### src/rtl/keypad_scanner.sv
// 4x4 keypad matrix scanner: drives one-hot column strobes, synchronises the rows,
// debounces press and release, and emits one key_valid pulse per physical press.
module keypad_scanner #(
   parameter int SCAN_CYCLES  = 4,
   parameter int DEBOUNCE_CNT = 3
) (
   input  logic       clk,
   input  logic       rst,
   input  logic [3:0] row,
   output logic [3:0] col,
   output logic       key_valid,
   output logic [3:0] key_code,
   output logic       key_held
);

   localparam int DW = $clog2(SCAN_CYCLES + 1);
   localparam int BW = $clog2(DEBOUNCE_CNT + 1);
   localparam logic [DW-1:0] DWELL_LAST    = DW'(SCAN_CYCLES - 1);
   localparam logic [BW-1:0] DEB_TARGET    = BW'(DEBOUNCE_CNT);
   localparam logic [BW-1:0] CNT_ONE       = BW'(1);
   localparam bit            DIRECT_ACCEPT = (DEBOUNCE_CNT == 1);

   typedef enum logic [1:0] {
      SCAN     = 2'd0,
      DEBOUNCE = 2'd1,
      HELD     = 2'd2
   } state_t;

   state_t        state, state_nx;
   logic [3:0]    row_m, row_s;
   logic [DW-1:0] dwell, dwell_nx;
   logic [BW-1:0] deb_cnt, deb_nx;
   logic [BW-1:0] rel_cnt, rel_nx;
   logic [3:0]    cand, cand_nx;
   logic [3:0]    col_nx, code_nx;
   logic          valid_nx, held_nx;

   function automatic logic [3:0] decode(input logic [3:0] c, input logic [3:0] r);
      case ({c, r})
         8'b1000_1000: decode = 4'd1;
         8'b1000_0100: decode = 4'd4;
         8'b1000_0010: decode = 4'd7;
         8'b1000_0001: decode = 4'd14;
         8'b0100_1000: decode = 4'd2;
         8'b0100_0100: decode = 4'd5;
         8'b0100_0010: decode = 4'd8;
         8'b0100_0001: decode = 4'd0;
         8'b0010_1000: decode = 4'd3;
         8'b0010_0100: decode = 4'd6;
         8'b0010_0010: decode = 4'd9;
         8'b0010_0001: decode = 4'd15;
         8'b0001_1000: decode = 4'd10;
         8'b0001_0100: decode = 4'd11;
         8'b0001_0010: decode = 4'd12;
         8'b0001_0001: decode = 4'd13;
         default:      decode = 4'd0;
      endcase
   endfunction

   // Multi-bit rows are ghosting or multi-press and must never start a debounce.
   function automatic logic is_single(input logic [3:0] r);
      is_single = (r != 4'd0) && ((r & (r - 4'd1)) == 4'd0);
   endfunction

   always_comb begin
      // NOTE: every output of this block gets a default first so no path infers a latch.
      state_nx = state;
      col_nx   = col;
      dwell_nx = dwell;
      deb_nx   = deb_cnt;
      rel_nx   = rel_cnt;
      cand_nx  = cand;
      code_nx  = key_code;
      valid_nx = 1'b0;
      held_nx  = 1'b0;
      unique case (state)
         SCAN: begin
            if (dwell == DWELL_LAST) begin
               dwell_nx = '0;
               if (is_single(row_s)) begin
                  cand_nx = row_s;
                  deb_nx  = CNT_ONE;
                  if (DIRECT_ACCEPT) begin
                     state_nx = HELD;
                     valid_nx = 1'b1;
                     held_nx  = 1'b1;
                     code_nx  = decode(col, row_s);
                     rel_nx   = '0;
                  end else begin
                     state_nx = DEBOUNCE;
                  end
               end else begin
                  col_nx = {col[0], col[3:1]};
               end
            end else begin
               dwell_nx = dwell + 1'b1;
            end
         end
         DEBOUNCE: begin
            if (row_s == cand) begin
               deb_nx = deb_cnt + CNT_ONE;
               if (deb_cnt + CNT_ONE == DEB_TARGET) begin
                  state_nx = HELD;
                  valid_nx = 1'b1;
                  held_nx  = 1'b1;
                  code_nx  = decode(col, cand);
                  rel_nx   = '0;
               end
            end else begin
               state_nx = SCAN;
               col_nx   = {col[0], col[3:1]};
               dwell_nx = '0;
               deb_nx   = '0;
            end
         end
         HELD: begin
            held_nx = 1'b1;
            if (row_s == 4'd0) begin
               if (rel_cnt + CNT_ONE == DEB_TARGET) begin
                  state_nx = SCAN;
                  held_nx  = 1'b0;
                  col_nx   = {col[0], col[3:1]};
                  dwell_nx = '0;
                  rel_nx   = '0;
                  deb_nx   = '0;
               end else begin
                  rel_nx = rel_cnt + CNT_ONE;
               end
            end else begin
               rel_nx = '0;
            end
         end
         default: state_nx = SCAN;
      endcase
   end

   always_ff @(posedge clk) begin
      // NOTE: state registers use non-blocking assignments so every flop samples pre-edge values.
      if (rst) begin
         state     <= SCAN;
         row_m     <= 4'd0;
         row_s     <= 4'd0;
         dwell     <= '0;
         deb_cnt   <= '0;
         rel_cnt   <= '0;
         cand      <= 4'd0;
         col       <= 4'b1000;
         key_valid <= 1'b0;
         key_code  <= 4'd0;
         key_held  <= 1'b0;
      end else begin
         state     <= state_nx;
         row_m     <= row;
         row_s     <= row_m;
         dwell     <= dwell_nx;
         deb_cnt   <= deb_nx;
         rel_cnt   <= rel_nx;
         cand      <= cand_nx;
         col       <= col_nx;
         key_valid <= valid_nx;
         key_code  <= code_nx;
         key_held  <= held_nx;
      end
   end

endmodule

### config.mk
export PLATFORM = ihp-sg13g2
export DESIGN_NAME = keypad_scanner
export DESIGN_NICKNAME = d
export VERILOG_FILES = /design/src/rtl/keypad_scanner.sv
export SDC_FILE = /design/constraint.sdc
export NUM_CORES = 1
export LEC_CHECK = 0
export ABC_AREA = 1
export BUFFER_PORTS_ARGS = -buffer_cell sg13g2_buf_2
export CORE_MARGIN = 20
export CORE_UTILIZATION = 58
export DETAILED_ROUTE_END_ITERATION = 10
export GPL_TIMING_DRIVEN = 1
export PLACE_DENSITY_LB_ADDON = 0.05
export SYNTH_ARGS = -nofsm -noshare
export SYNTH_HDL_FRONTEND = slang
export SYNTH_SLANG_ARGS = --single-unit
### constraint.sdc
create_clock -name clk -period 1.1 [get_ports clk]
set_input_delay 0.11 -clock clk [delete_from_list [all_inputs] [get_ports clk]]
set_output_delay 0.11 -clock clk [all_outputs]
set_load 0.02 [all_outputs]
; ---- Word level (Yosys, flattened, before mapping)
; Cells that the tools add are included.
[totals]
ff_bits = 31
input_bits = 6
[op_classes]
add_sub_neg = 4
eq_ne = 30
muxes = 31
bitwise_logic = 2
reduce_logical = 15
[op_table]
columns = operator, count
row1 = $pmux 4 s15, 1
row2 = $eq 8x5->1 const B, 4
row3 = $eq 8x6->1 const B, 4
row4 = $eq 8x8->1 const B, 4
row5 = $eq 8x7->1 const B, 3
row6 = $mux 2, 11
row7 = $mux 4, 5
row8 = $ne 2x2->1 const B, 8
row9 = $mux 3, 4
row10 = $pmux 2 s3, 2
row11 = $pmux 4 s3, 1
row12 = $reduce_and 5->1, 2
row13 = $pmux 3 s3, 1
row14 = $reduce_and 3->1, 3
row15 = $logic_not 4->1, 2
row16 = $eq 2x2->1 const B, 3
row17 = $reduce_and 6->1, 1
row18 = $add 2x1->2 const B, 2
row19 = $and 4x4->4, 1
row20 = $eq 4x4->1, 1
row21 = $mux 1, 4
row22 = $pmux 2 s2, 1
row23 = $reduce_and 4->1, 1
row24 = $reduce_bool 4->1, 1
row25 = 12 further kinds, 12

; ---- Logic depth before layout (Yosys ltp)
; Gate-level depths: netlist of the first run.
[logic_depth]
word_depth = 7
mapped_depth = 10
depth_no_buf = 9

; ---- Worst setup path before layout of the first run
; OpenSTA, ideal clock, no wires.
[synth_timing]
path_type = register to register
start = register row_s[1]
end = register key_code[3]
t_arrival_ps = 855
path_slack_ps = 128
stages_incl_launch_ff = 10
n_path_buf = 1
synth_period_minus_slack_ps = 972
cell_sequence = dfrbpq_1 inv_1 a21oi_2 nand3_1 nor2_2 nand2_2 buf_4 nand2b_2 nand2_2 nor2_2
[synth_via]
elab_chain_len = 2
[synth_lines]
columns = element, line_no
row1 = "start, declared", 30  ; logic [3:0] row_m, row_s;
row2 = "start signal, assigned", 154  ; row_s <= row_m;
row3 = $eq 4x4->1, 100  ; if (row_s == cand) begin
row4 = $reduce_and 3->1 (no source line), n/a
row5 = "end signal, assigned", 161  ; key_code <= code_nx;
row6 = "end, declared", 12  ; output logic [3:0] key_code,
; No other way between the ends.
; A chain may end at the register's enable or synchronous reset.

; ---- Worst setup path in the final report of the first run
[layout_timing]
start = register row_s[1]
end = register cand[0]
[layout_via]
elab_chain_len = 5
elab_cells_between_ends = 6
[layout_lines]
columns = element, line_no
row1 = $sub 4x1->4, 62  ; is_single = (r != 4'd0) && ((r & (r - 4'd1)) == 4'd0);
row2 = $and 4x4->4, 62
row3 = $logic_not 4->1, 62
row4 = $logic_and 1x1->1 (*), 62
row5 = $reduce_and 3->1 (no source line) (*), n/a
row6 = "end signal, assigned", 158  ; cand <= cand_nx;
row7 = "end, declared", 34  ; logic [3:0] cand, cand_nx;
; Every way passes the cells marked *; elsewhere a longest branch is shown, timed or not.

==> impl_metrics.ini, run 1 <==
[global_route]
grt_overflow = 0
grt-busiest-layer = Metal2
grt_max_degree = 9
use_metal3_pct = 8.81
grt_pass1_wl_um = 8330
use_metal2_pct = 16.4
grt_pass1_vias = 1438
grt_antenna_before_repair = 0
grt_usage_pct = 6.04
use_metal4_pct = 0

[timing]
fanout_violations = 0
relSlewSlack_pct = 90.7
setup_viol = 0
skew_ns = 0.00528
rsz0062_at_grt = yes
fmaxAchievable_mhz = 933
maxSlewViolCount = 0
worst_slack_ns = 0.0285
post-route-period-util_pct = 97.4
fin_crit_ns = 1.07
tightest_slew_ns = 0.233
final-hold-violation-count = 0

[drt]
viasPerCell = 5.45
drt_first_pass_iters = 4
wl_um = 5120
route.vias.total = 1525
wl_per_cell_um = 18.3
drc = 0
ant_nets = 0
drt_iter0_markers = 104

[floorplan]
start_util_pct = 61.8
die_area_um2 = 12500
die_h_um = 112
taps = 0
ioPinCount = 16
die_w_um = 112
num_rows = 18
core_um2 = 4870

[min_path]
hp-class = in2reg
hold_end = row_m[2]$_SDFF_PP0_
hold_start = row[2]
hold_depth = 2

[worst_setup_path]
cpMostUsedCell = nand2_2
crit_fanout = 8
crit_path_cell_trace = nor2_2 > nand2_2 > nand2_2 > nand3_1 > nor2_2 > nand2_2 > o21ai_1 > a21oi_1
cp.arrival_ns = 1.16
rr_endpoint = cand[0]$_SDFFE_PP0P_
cp-end-kind = flip-flop
cp_slowest_cell = dfrbpq_2
max_stage_delay_ns = 0.21
critical_path_class = reg2reg
reg2reg_depth = 8
critPathRequiredTime_ns = 1.19
reg2reg_from = row_s[1]$_SDFF_PP0_
rrSetupSlack_ns = 0.03
start_kind = flip-flop

[yosys]
yosys-top-cells-area = dfrbpq_1, nand2_1, nor2_1
synth-seq-cells = 31
synthMostInstantiatedCell = dfrbpq_1
yosys.area.top_type = dfrbpq_1
syn_area_um2 = 3010
yosysWarnings = 1
synth.distinct_cells = 24
synth_xor_area_share_pct = 0.966
synth_top_cell_area_share_pct = 50.5
postSynthCellCount = 204
synth_flop_cell = dfrbpq_1
synthSimpleGateAreaFrac_pct = 34.6
avgSynthCellArea_um2 = 14.7
ys_seq_area_share_pct = 50.5
synth_comb_area_leader = simple AND/OR/NAND/NOR gates
synth_compound_area_share_pct = 8.45
synth_commonest_cells = dfrbpq_1, nand2_1, nor2_1
synth_mux_area_share_pct = 0

[clock_network]
cts_tree = done
cts-root-buf = buf_4
clk_path_buf_depth = 2
clkLatencyLatePin_ns = 0.22
clkTransAtPathRegs_ns = 0.04
cts_made_buffers = 9
ctsHtreeMaxLevel = 3
cts_hold_buf = 0
cts_sinks = 31

[placement]
dp_slack_ns = -0.0393
numPlacedInstances = 252
dp_hpwl_um = 3810
gp_congestion = 0.490
io_buffers = 15

[power_and_ir_drop]
powerDensity_nw_per_um2 = 618
leakage_nw = 92.2
power_mw = 2.31
peakVddDrop_mv = 4.82

[finish]
diodes = 0
fill_cells = 207
finalNonFillerCells = 280
utilization_pct = 76.8
syn2layout_area_growth_pct = 24.3
final-seq-area_um2 = 1530
layout-drive-gt1-share_pct = 23.2
multi_input_area_um2 = 1340
finalNetCount = 287

[flow_run]
maxCapViolations = 0

[run_status]
status = completed
[per-stage QoR]
stage	hold slack (ns)	TNS, ns	area [um2]
floorplan	0.200	0	3220
global placement	0.248	-0.0320	3370
detailed placement	0.252	-0.196	3370
CTS	0.0349	0	3540
global route	0.0223	-0.762	3740
finish	0.0429	0	3740
[critical path: cells and delay by family (launching register included)]
| kind | cells | cell delay (ns) |
|---|---|---|
| AO/OA/AOI/OAI | 2 | 0.20 |
| flip-flops | 1 | 0.21 |
| AND/OR/NAND/NOR | 6 | 0.54 |
[state kept, by name, summed over array words and instances (netlist names)]
register / flops
key_held: 1
row_m: 4
dwell: 3
key_valid: 1
deb_cnt: 2
key_code: 4
col: 4
cand: 4
rel_cnt: 2
row_s: 4
state: 2
[cells by family (layout without fill, tap and decap cells)]
group,Yosys count,count (layout)
AO/OA/AOI/OAI,27,27
XOR/XNOR,2,2
buffers and inverters,24,70
flip-flops,31,31
other,1,31
AND/OR/NAND/NOR,119,119
[where the power goes]
part	switching [mW]	internal, mW
sequential	0.0180	1.57
combinational	0.103	0.0670
clock	0.254	0.301
[layer usage]
layer | routed length, um | vias up
Metal1 | - | 812
Metal2 | 2720 | 645
Metal3 | 2090 | 68
Metal4 | 309 | 0
Metal5 | 0 | -
[area by class of cell]
cell class              count  share of cell area (%)
multi-input cells         148                    35.9
inverters                  20                    3.21
clock inverters             1                   0.146
clock buffers               9                    3.50
tie cells                  31                    6.02
flip-flops and latches     31                    41.0
repair buffers             40                    10.2
[placed cells by master, fill, tap and decap left out, drive strengths merged]
master	instances
buf	49
nand2	36
nor2	32
tiehi	31
dfrbpq	31
inv	21
a21oi	20
nor2b	15
nand3	13
nand4	10
nor3	7
o21ai	6
nand2b	5
xnor2	2
and2	1
a21o	1
[worst max path at each step]
stage	from	to	slack (ns)	cells after the start
2_1_floorplan	row_s[1]$_SDFF_PP0_	key_code[3]$_SDFFE_PP0P_	0.13	9
3_5_place_dp	row_s[1]$_SDFF_PP0_	key_code[2]$_SDFFE_PP0P_	-0.04	8
3_3_place_gp	row_s[1]$_SDFF_PP0_	key_code[2]$_SDFFE_PP0P_	-0.01	8
5_1_grt	row_s[0]$_SDFF_PP0_	cand[0]$_SDFFE_PP0P_	-0.08	8
4_1_cts	state[1]$_SDFFE_PP0P_	rel_cnt[0]$_SDFFE_PP0P_	0.007	9
6_report	row_s[1]$_SDFF_PP0_	cand[0]$_SDFFE_PP0P_	0.03	8
[what timing repair did]
item                                    4_1_cts  5_1_grt
setup buffers                                 3       15
gates resized for setup                       5       11
endpoints found under the setup margin       10       20
pin swaps                                     4       16
(Power assumes the default switching activity.)
==> inputs of run 2 (changes only) <==
Settings changed: BUFFER_PORTS_ARGS -buffer_cell sg13g2_buf_2 to -buffer_cell sg13g2_buf_4, SETUP_SLACK_MARGIN set to 0.1.
==> run 2 against run 1 <==
Against the previous run:
- the flow now finishes with violations (negative setup slack)
- count of clock-buffer cells in the layout unchanged
- critical path depth unchanged
- total power up 0.70%
- final cell count up 3.6%
- fmax down 5.2%
- clock power about the same
- sequential share of layout area down 1.6 points
- non-clock buffer count up 10
- wire length up 10%
- setup slack worse by 0.059 ns
- critical path type unchanged
- largest cell class unchanged
==> impl_metrics.ini, run 2 (synthesized netlist as in run 1, its figures left out) <==
[floorplan]
die_w_um = 112
die_area_um2 = 12500
num_rows = 18
start_util_pct = 61.8
ioPinCount = 16
die_h_um = 112
taps = 0
core_um2 = 4870

[worst_setup_path]
cp_num_buf_inv = 0
max_stage_delay_ns = 0.21
cp_slowest_cell = dfrbpq_2
cp.arrival_ns = 1.23
crit_family = simple AND/OR/NAND/NOR gates
cp-end-kind = flip-flop
critical_path_class = reg2reg
crit_fanout = 8
crit_path_cell_trace = nor2_2 > nand2_1 > nand2_1 > nand3_1 > nor2_2 > nand2_2 > o21ai_1 > a21oi_1
start_kind = flip-flop
critPathRequiredTime_ns = 1.20

[timing]
fmaxAchievable_mhz = 884
tightest_slew_ns = 0.269
post-route-period-util_pct = 103
rsz0062_at_grt = yes
skew_ns = 0.00425
final.setup.tns_ns = -0.154
setup_viol = 11
relSlewSlack_pct = 89.3
final-hold-violation-count = 0
fin_crit_ns = 1.13
maxSlewViolCount = 0
fanout_violations = 0
worst_slack_ns = -0.0308

[drt]
wl_per_cell_um = 19.4
viasPerCell = 5.54
drt_first_pass_iters = 4
wl_um = 5630
wl_metal2_um = 3230
ant_nets = 0
metal3WireLength_um = 2130
wl_metal4_um = 275
drc = 0
route.vias.total = 1608
drt_iter0_markers = 135

[power_and_ir_drop]
power_mw = 2.32
peakVddDrop_mv = 4.27
powerDensity_nw_per_um2 = 599
leakage_nw = 84.7

[placement]
gp_congestion = 0.487
io_buffers = 15
dp_hpwl_um = 3800
dp_slack_ns = -0.00631
placed_cell_area_um2 = 3460

[clock_network]
ctsHtreeMaxLevel = 3
clk_path_buf_depth = 2
cts_sinks = 31
cts_tree = done
cts-root-buf = buf_4
clkTransAtPathRegs_ns = 0.04
clkLatencyLatePin_ns = 0.22
cts_made_buffers = 9

[global_route]
grt_pass1_wl_um = 8980
grt_usage_pct = 6.58
grt_antenna_before_repair = 0
grt_max_degree = 9
grt_overflow = 0
grt_pass1_vias = 1531

[finish]
syn2layout_area_growth_pct = 29.1
layout-drive-gt1-share_pct = 25.2
fin_area_um2 = 3880
final_common_cell = tiehi
diodes = 0
finalNetCount = 297
final_cell_mix = tiehi, buf_1, buf_4, dfrbpq_1, nand2_1

[min_path]
hp-class = in2reg

[flow_run]
maxCapViolations = 0

[run_status]
status = finished with violations
violations = negative setup slack
-- run 2: changes by cell type in the layout (fill, tap and decap cells not counted), moves of 3 or more --
cell     change
buf_1        +9
buf_2       -10
buf_4       +12
nand2_1      -4
nand2_2      +4
nor2_1       -3
nor2_2       +3
-- run 2: where the power goes --
group | switching, mW | total [mW] | internal (mW)
combinational | 0.108 | 0.185 | 0.0771
sequential | 0.0183 | 1.58 | 1.56
clock | 0.255 | 0.556 | 0.301
total | 0.381 | 2.32 | 1.94
-- run 2: worst paths after layout --
kind	start	to	slack, ns	cells past startpoint
max	row_s[0]$_SDFF_PP0_	cand[1]$_SDFFE_PP0P_	-0.03	8
min	row[2]	row_m[2]$_SDFF_PP0_	0.05	2
max reg2reg	row_s[0]$_SDFF_PP0_	cand[1]$_SDFFE_PP0P_	-0.03	8
min reg2reg	row_m[1]$_SDFF_PP0_	row_s[1]$_SDFF_PP0_	0.26	1
-- run 2: cell type report --
class | instances | area [um2]
clock inverter | 1 | 5.44
fill | 200 | 983
inverter | 20 | 122
tie | 31 | 225
clock buffer | 9 | 131
timing repair buffer | 50 | 506
sequential | 31 | 1530
multi-input combinational | 148 | 1360
-- run 2: timing repair --
item,4_1_cts,5_1_grt
gates resized for setup,12,13
setup buffers,19,8
setup endpoints to repair,22,23
pin swaps,12,14
hold buffers,0,0
-- run 2: metrics by stage --
step                cells  util [%]  hold slack (ns)
global route          290      79.8           0.0173
CTS                   282      77.5           0.0361
floorplan             234         -            0.200
global placement      253      71.2            0.250
finish                290      79.8           0.0458
detailed placement    253      71.2            0.254
-- run 2: per-layer routing --
metal	vias to the layer above	share of wire, %	track usage [%]
Metal4	0	4.9	0.273
Metal5	-	0	0
Metal2	717	57	18.3
Metal1	830	-	-
Metal3	61	38	9.04
==> inputs of run 3 (changes only) <==
Settings changed: CELL_PAD_IN_SITES_DETAIL_PLACEMENT set to 1, CELL_PAD_IN_SITES_GLOBAL_PLACEMENT set to 1, CORE_ASPECT_RATIO set to 1.4, CORE_UTILIZATION 58 to 46.
==> run 3 against run 2 <==
Against the previous run:
- the run still ends with negative setup slack unresolved
- core utilization shrank 15 points
- die area grew 17%
- count of clock-buffer cells in the layout unchanged
- sequential power about the same
- total power grew 0.26%
==> impl_metrics.ini, run 3 (synthesized netlist as in run 1, its figures left out) <==
[placement]
dp_hpwl_um = 4330
io_buffers = 15
gp_congestion = 0.488
placed_cell_area_um2 = 3480

[drt]
drt_first_pass_iters = 4
drt_iter0_markers = 53
ant_nets = 0
drc = 0
wl_metal4_um = 223
metal3WireLength_um = 2130
wl_per_cell_um = 21.8
route.vias.total = 1616
wl_um = 6390
viasPerCell = 5.52
wl_metal2_um = 4030

[timing]
maxSlewViolCount = 0
final-hold-violation-count = 0
tightest_slew_ns = 0.240
fmaxAchievable_mhz = 886
setup_viol = 5
hold_slack_ns = 0.0352
fin_crit_ns = 1.13
skew_ns = 0.00434
fanout_violations = 0
relSlewSlack_pct = 90.4
worst_slack_ns = -0.0285
final.setup.tns_ns = -0.0556
post-route-period-util_pct = 103
rsz0062_at_grt = yes

[global_route]
grt_max_degree = 9
grt_pass1_wl_um = 9770
grt_pass1_vias = 1557
grt_antenna_before_repair = 0
grt_overflow = 0
grt_usage_pct = 6.08

[worst_setup_path]
crit_path_cell_trace = nor3_2 > nand3_1 > buf_1 > buf_2 > a21oi_2 > nand3_1 > nand2_1 > nand2_2 > nor2_2
cp-end-kind = flip-flop
cpMostUsedCell = nand3_1
reg2reg_depth = 9
cp_slowest_cell = dfrbpq_2
critPathRequiredTime_ns = 1.20
rrSetupSlack_ns = -0.03
crit_fanout = 4
cp.arrival_ns = 1.22
max_stage_delay_ns = 0.21
reg2reg_from = row_s[2]$_SDFF_PP0_
rr_endpoint = deb_cnt[0]$_SDFFE_PP0P_
critical_path_class = reg2reg
start_kind = flip-flop

[floorplan]
start_util_pct = 48.6
die_w_um = 108
ioPinCount = 16
die_area_um2 = 14700
die_h_um = 136
taps = 0
core_um2 = 6180
num_rows = 24

[min_path]
hold_start = rst
hold_end = row_s[1]$_SDFF_PP0_
hold_depth = 2
hp-class = in2reg

[power_and_ir_drop]
peakVddDrop_mv = 4.73
leakage_nw = 122
powerDensity_nw_per_um2 = 586

[run_status]
status = finished with violations
violations = negative setup slack

[finish]
fill_cells = 443
final_common_cell = tiehi
final_cell_mix = tiehi, buf_4, nand2_1, dfrbpq_1, buf_1
layout-drive-gt1-share_pct = 27.6
diodes = 0
syn2layout_area_growth_pct = 32.3
final-seq-area_um2 = 1530
utilization_pct = 64.3
multi_input_area_um2 = 1400
fin_area_um2 = 3980
finalNetCount = 300

[clock_network]
clk_path_buf_depth = 2
cts_tree = done
clkLatencyLatePin_ns = 0.22
cts-root-buf = buf_4
cts_hold_buf = 0
ctsHtreeMaxLevel = 3
cts_sinks = 31
clkTransAtPathRegs_ns = 0.04
cts_made_buffers = 9

[flow_run]
maxCapViolations = 0
==> run 3: cell types whose count changed in the layout (fill, tap and decap cells not counted), moves of 3 or more <==
cell,change
nor3_1,-4
a21oi_2,+3
a21oi_1,-3
buf_1,-3
nand2_2,-4
nor3_2,+4
buf_4,+3
nand2_1,+4
==> run 3: where the power goes <==
part	total, mW	internal [mW]	switching [mW]
Combinational	0.188	0.0764	0.111
Clock	0.560	0.301	0.259
Sequential	1.58	1.56	0.0179
==> run 3: through the flow <==
step,cells,power [mW],setup WS [ns]
detailed placement,255,1.75,-0.0419
floorplan,234,1.70,0.128
finish,293,2.33,-0.0285
CTS,283,2.32,0.00974
global route,293,2.42,-0.125
global placement,255,1.74,0.0114
==> run 3: metal layers <==
layer	vias to the layer above	part of all wire [%]	GRT usage (%)
Metal5	-	0.016	0
Metal4	2	3.5	0
Metal3	44	33	7.32
Metal2	735	63	18.9
Metal1	835	-	-
==> run 3: final cells by class <==
| type | count | area share [%] |
|---|---|---|
| sequential | 31 | 38.4 |
| multi-input combinational | 148 | 35.2 |
| timing repair buffer | 53 | 14.3 |
| tie | 31 | 5.65 |
| clock buffer | 9 | 3.28 |
| inverter | 20 | 3.01 |
| clock inverter | 1 | 0.137 |
==> run 3: critical path: cells and delay by family, from the launching register on <==
kind | cells | cell delay, ns
buffers and inverters | 2 | 0.19
DFF | 1 | 0.21
and+or+nand+nor | 6 | 0.52
AOI/OAI and AO/OA | 1 | 0.08
==> run 3: worst max-delay path by stage <==
stage / cells past startpoint / slack (ns) / end / from
2_1_floorplan: 9 / 0.13 / key_code[3]$_SDFFE_PP0P_ / row_s[1]$_SDFF_PP0_
3_3_place_gp: 8 / 0.01 / col[0]$_SDFFE_PP0P_ / row_s[0]$_SDFF_PP0_
3_5_place_dp: 8 / -0.04 / col[0]$_SDFFE_PP0P_ / row_s[0]$_SDFF_PP0_
4_1_cts: 9 / 0.01 / col[2]$_SDFFE_PP0P_ / row_s[1]$_SDFF_PP0_
5_1_grt: 9 / -0.12 / deb_cnt[0]$_SDFFE_PP0P_ / row_s[2]$_SDFF_PP0_
6_report: 9 / -0.03 / deb_cnt[0]$_SDFFE_PP0P_ / row_s[2]$_SDFF_PP0_
==> run 3: timing repair <==
item / in CTS / in global routing
setup buffers: 18 / 10
pin swaps: 11 / 13
endpoints found under the hold margin: 0 / 0
resized for setup: 9 / 22
setup endpoints to repair: 22 / 23
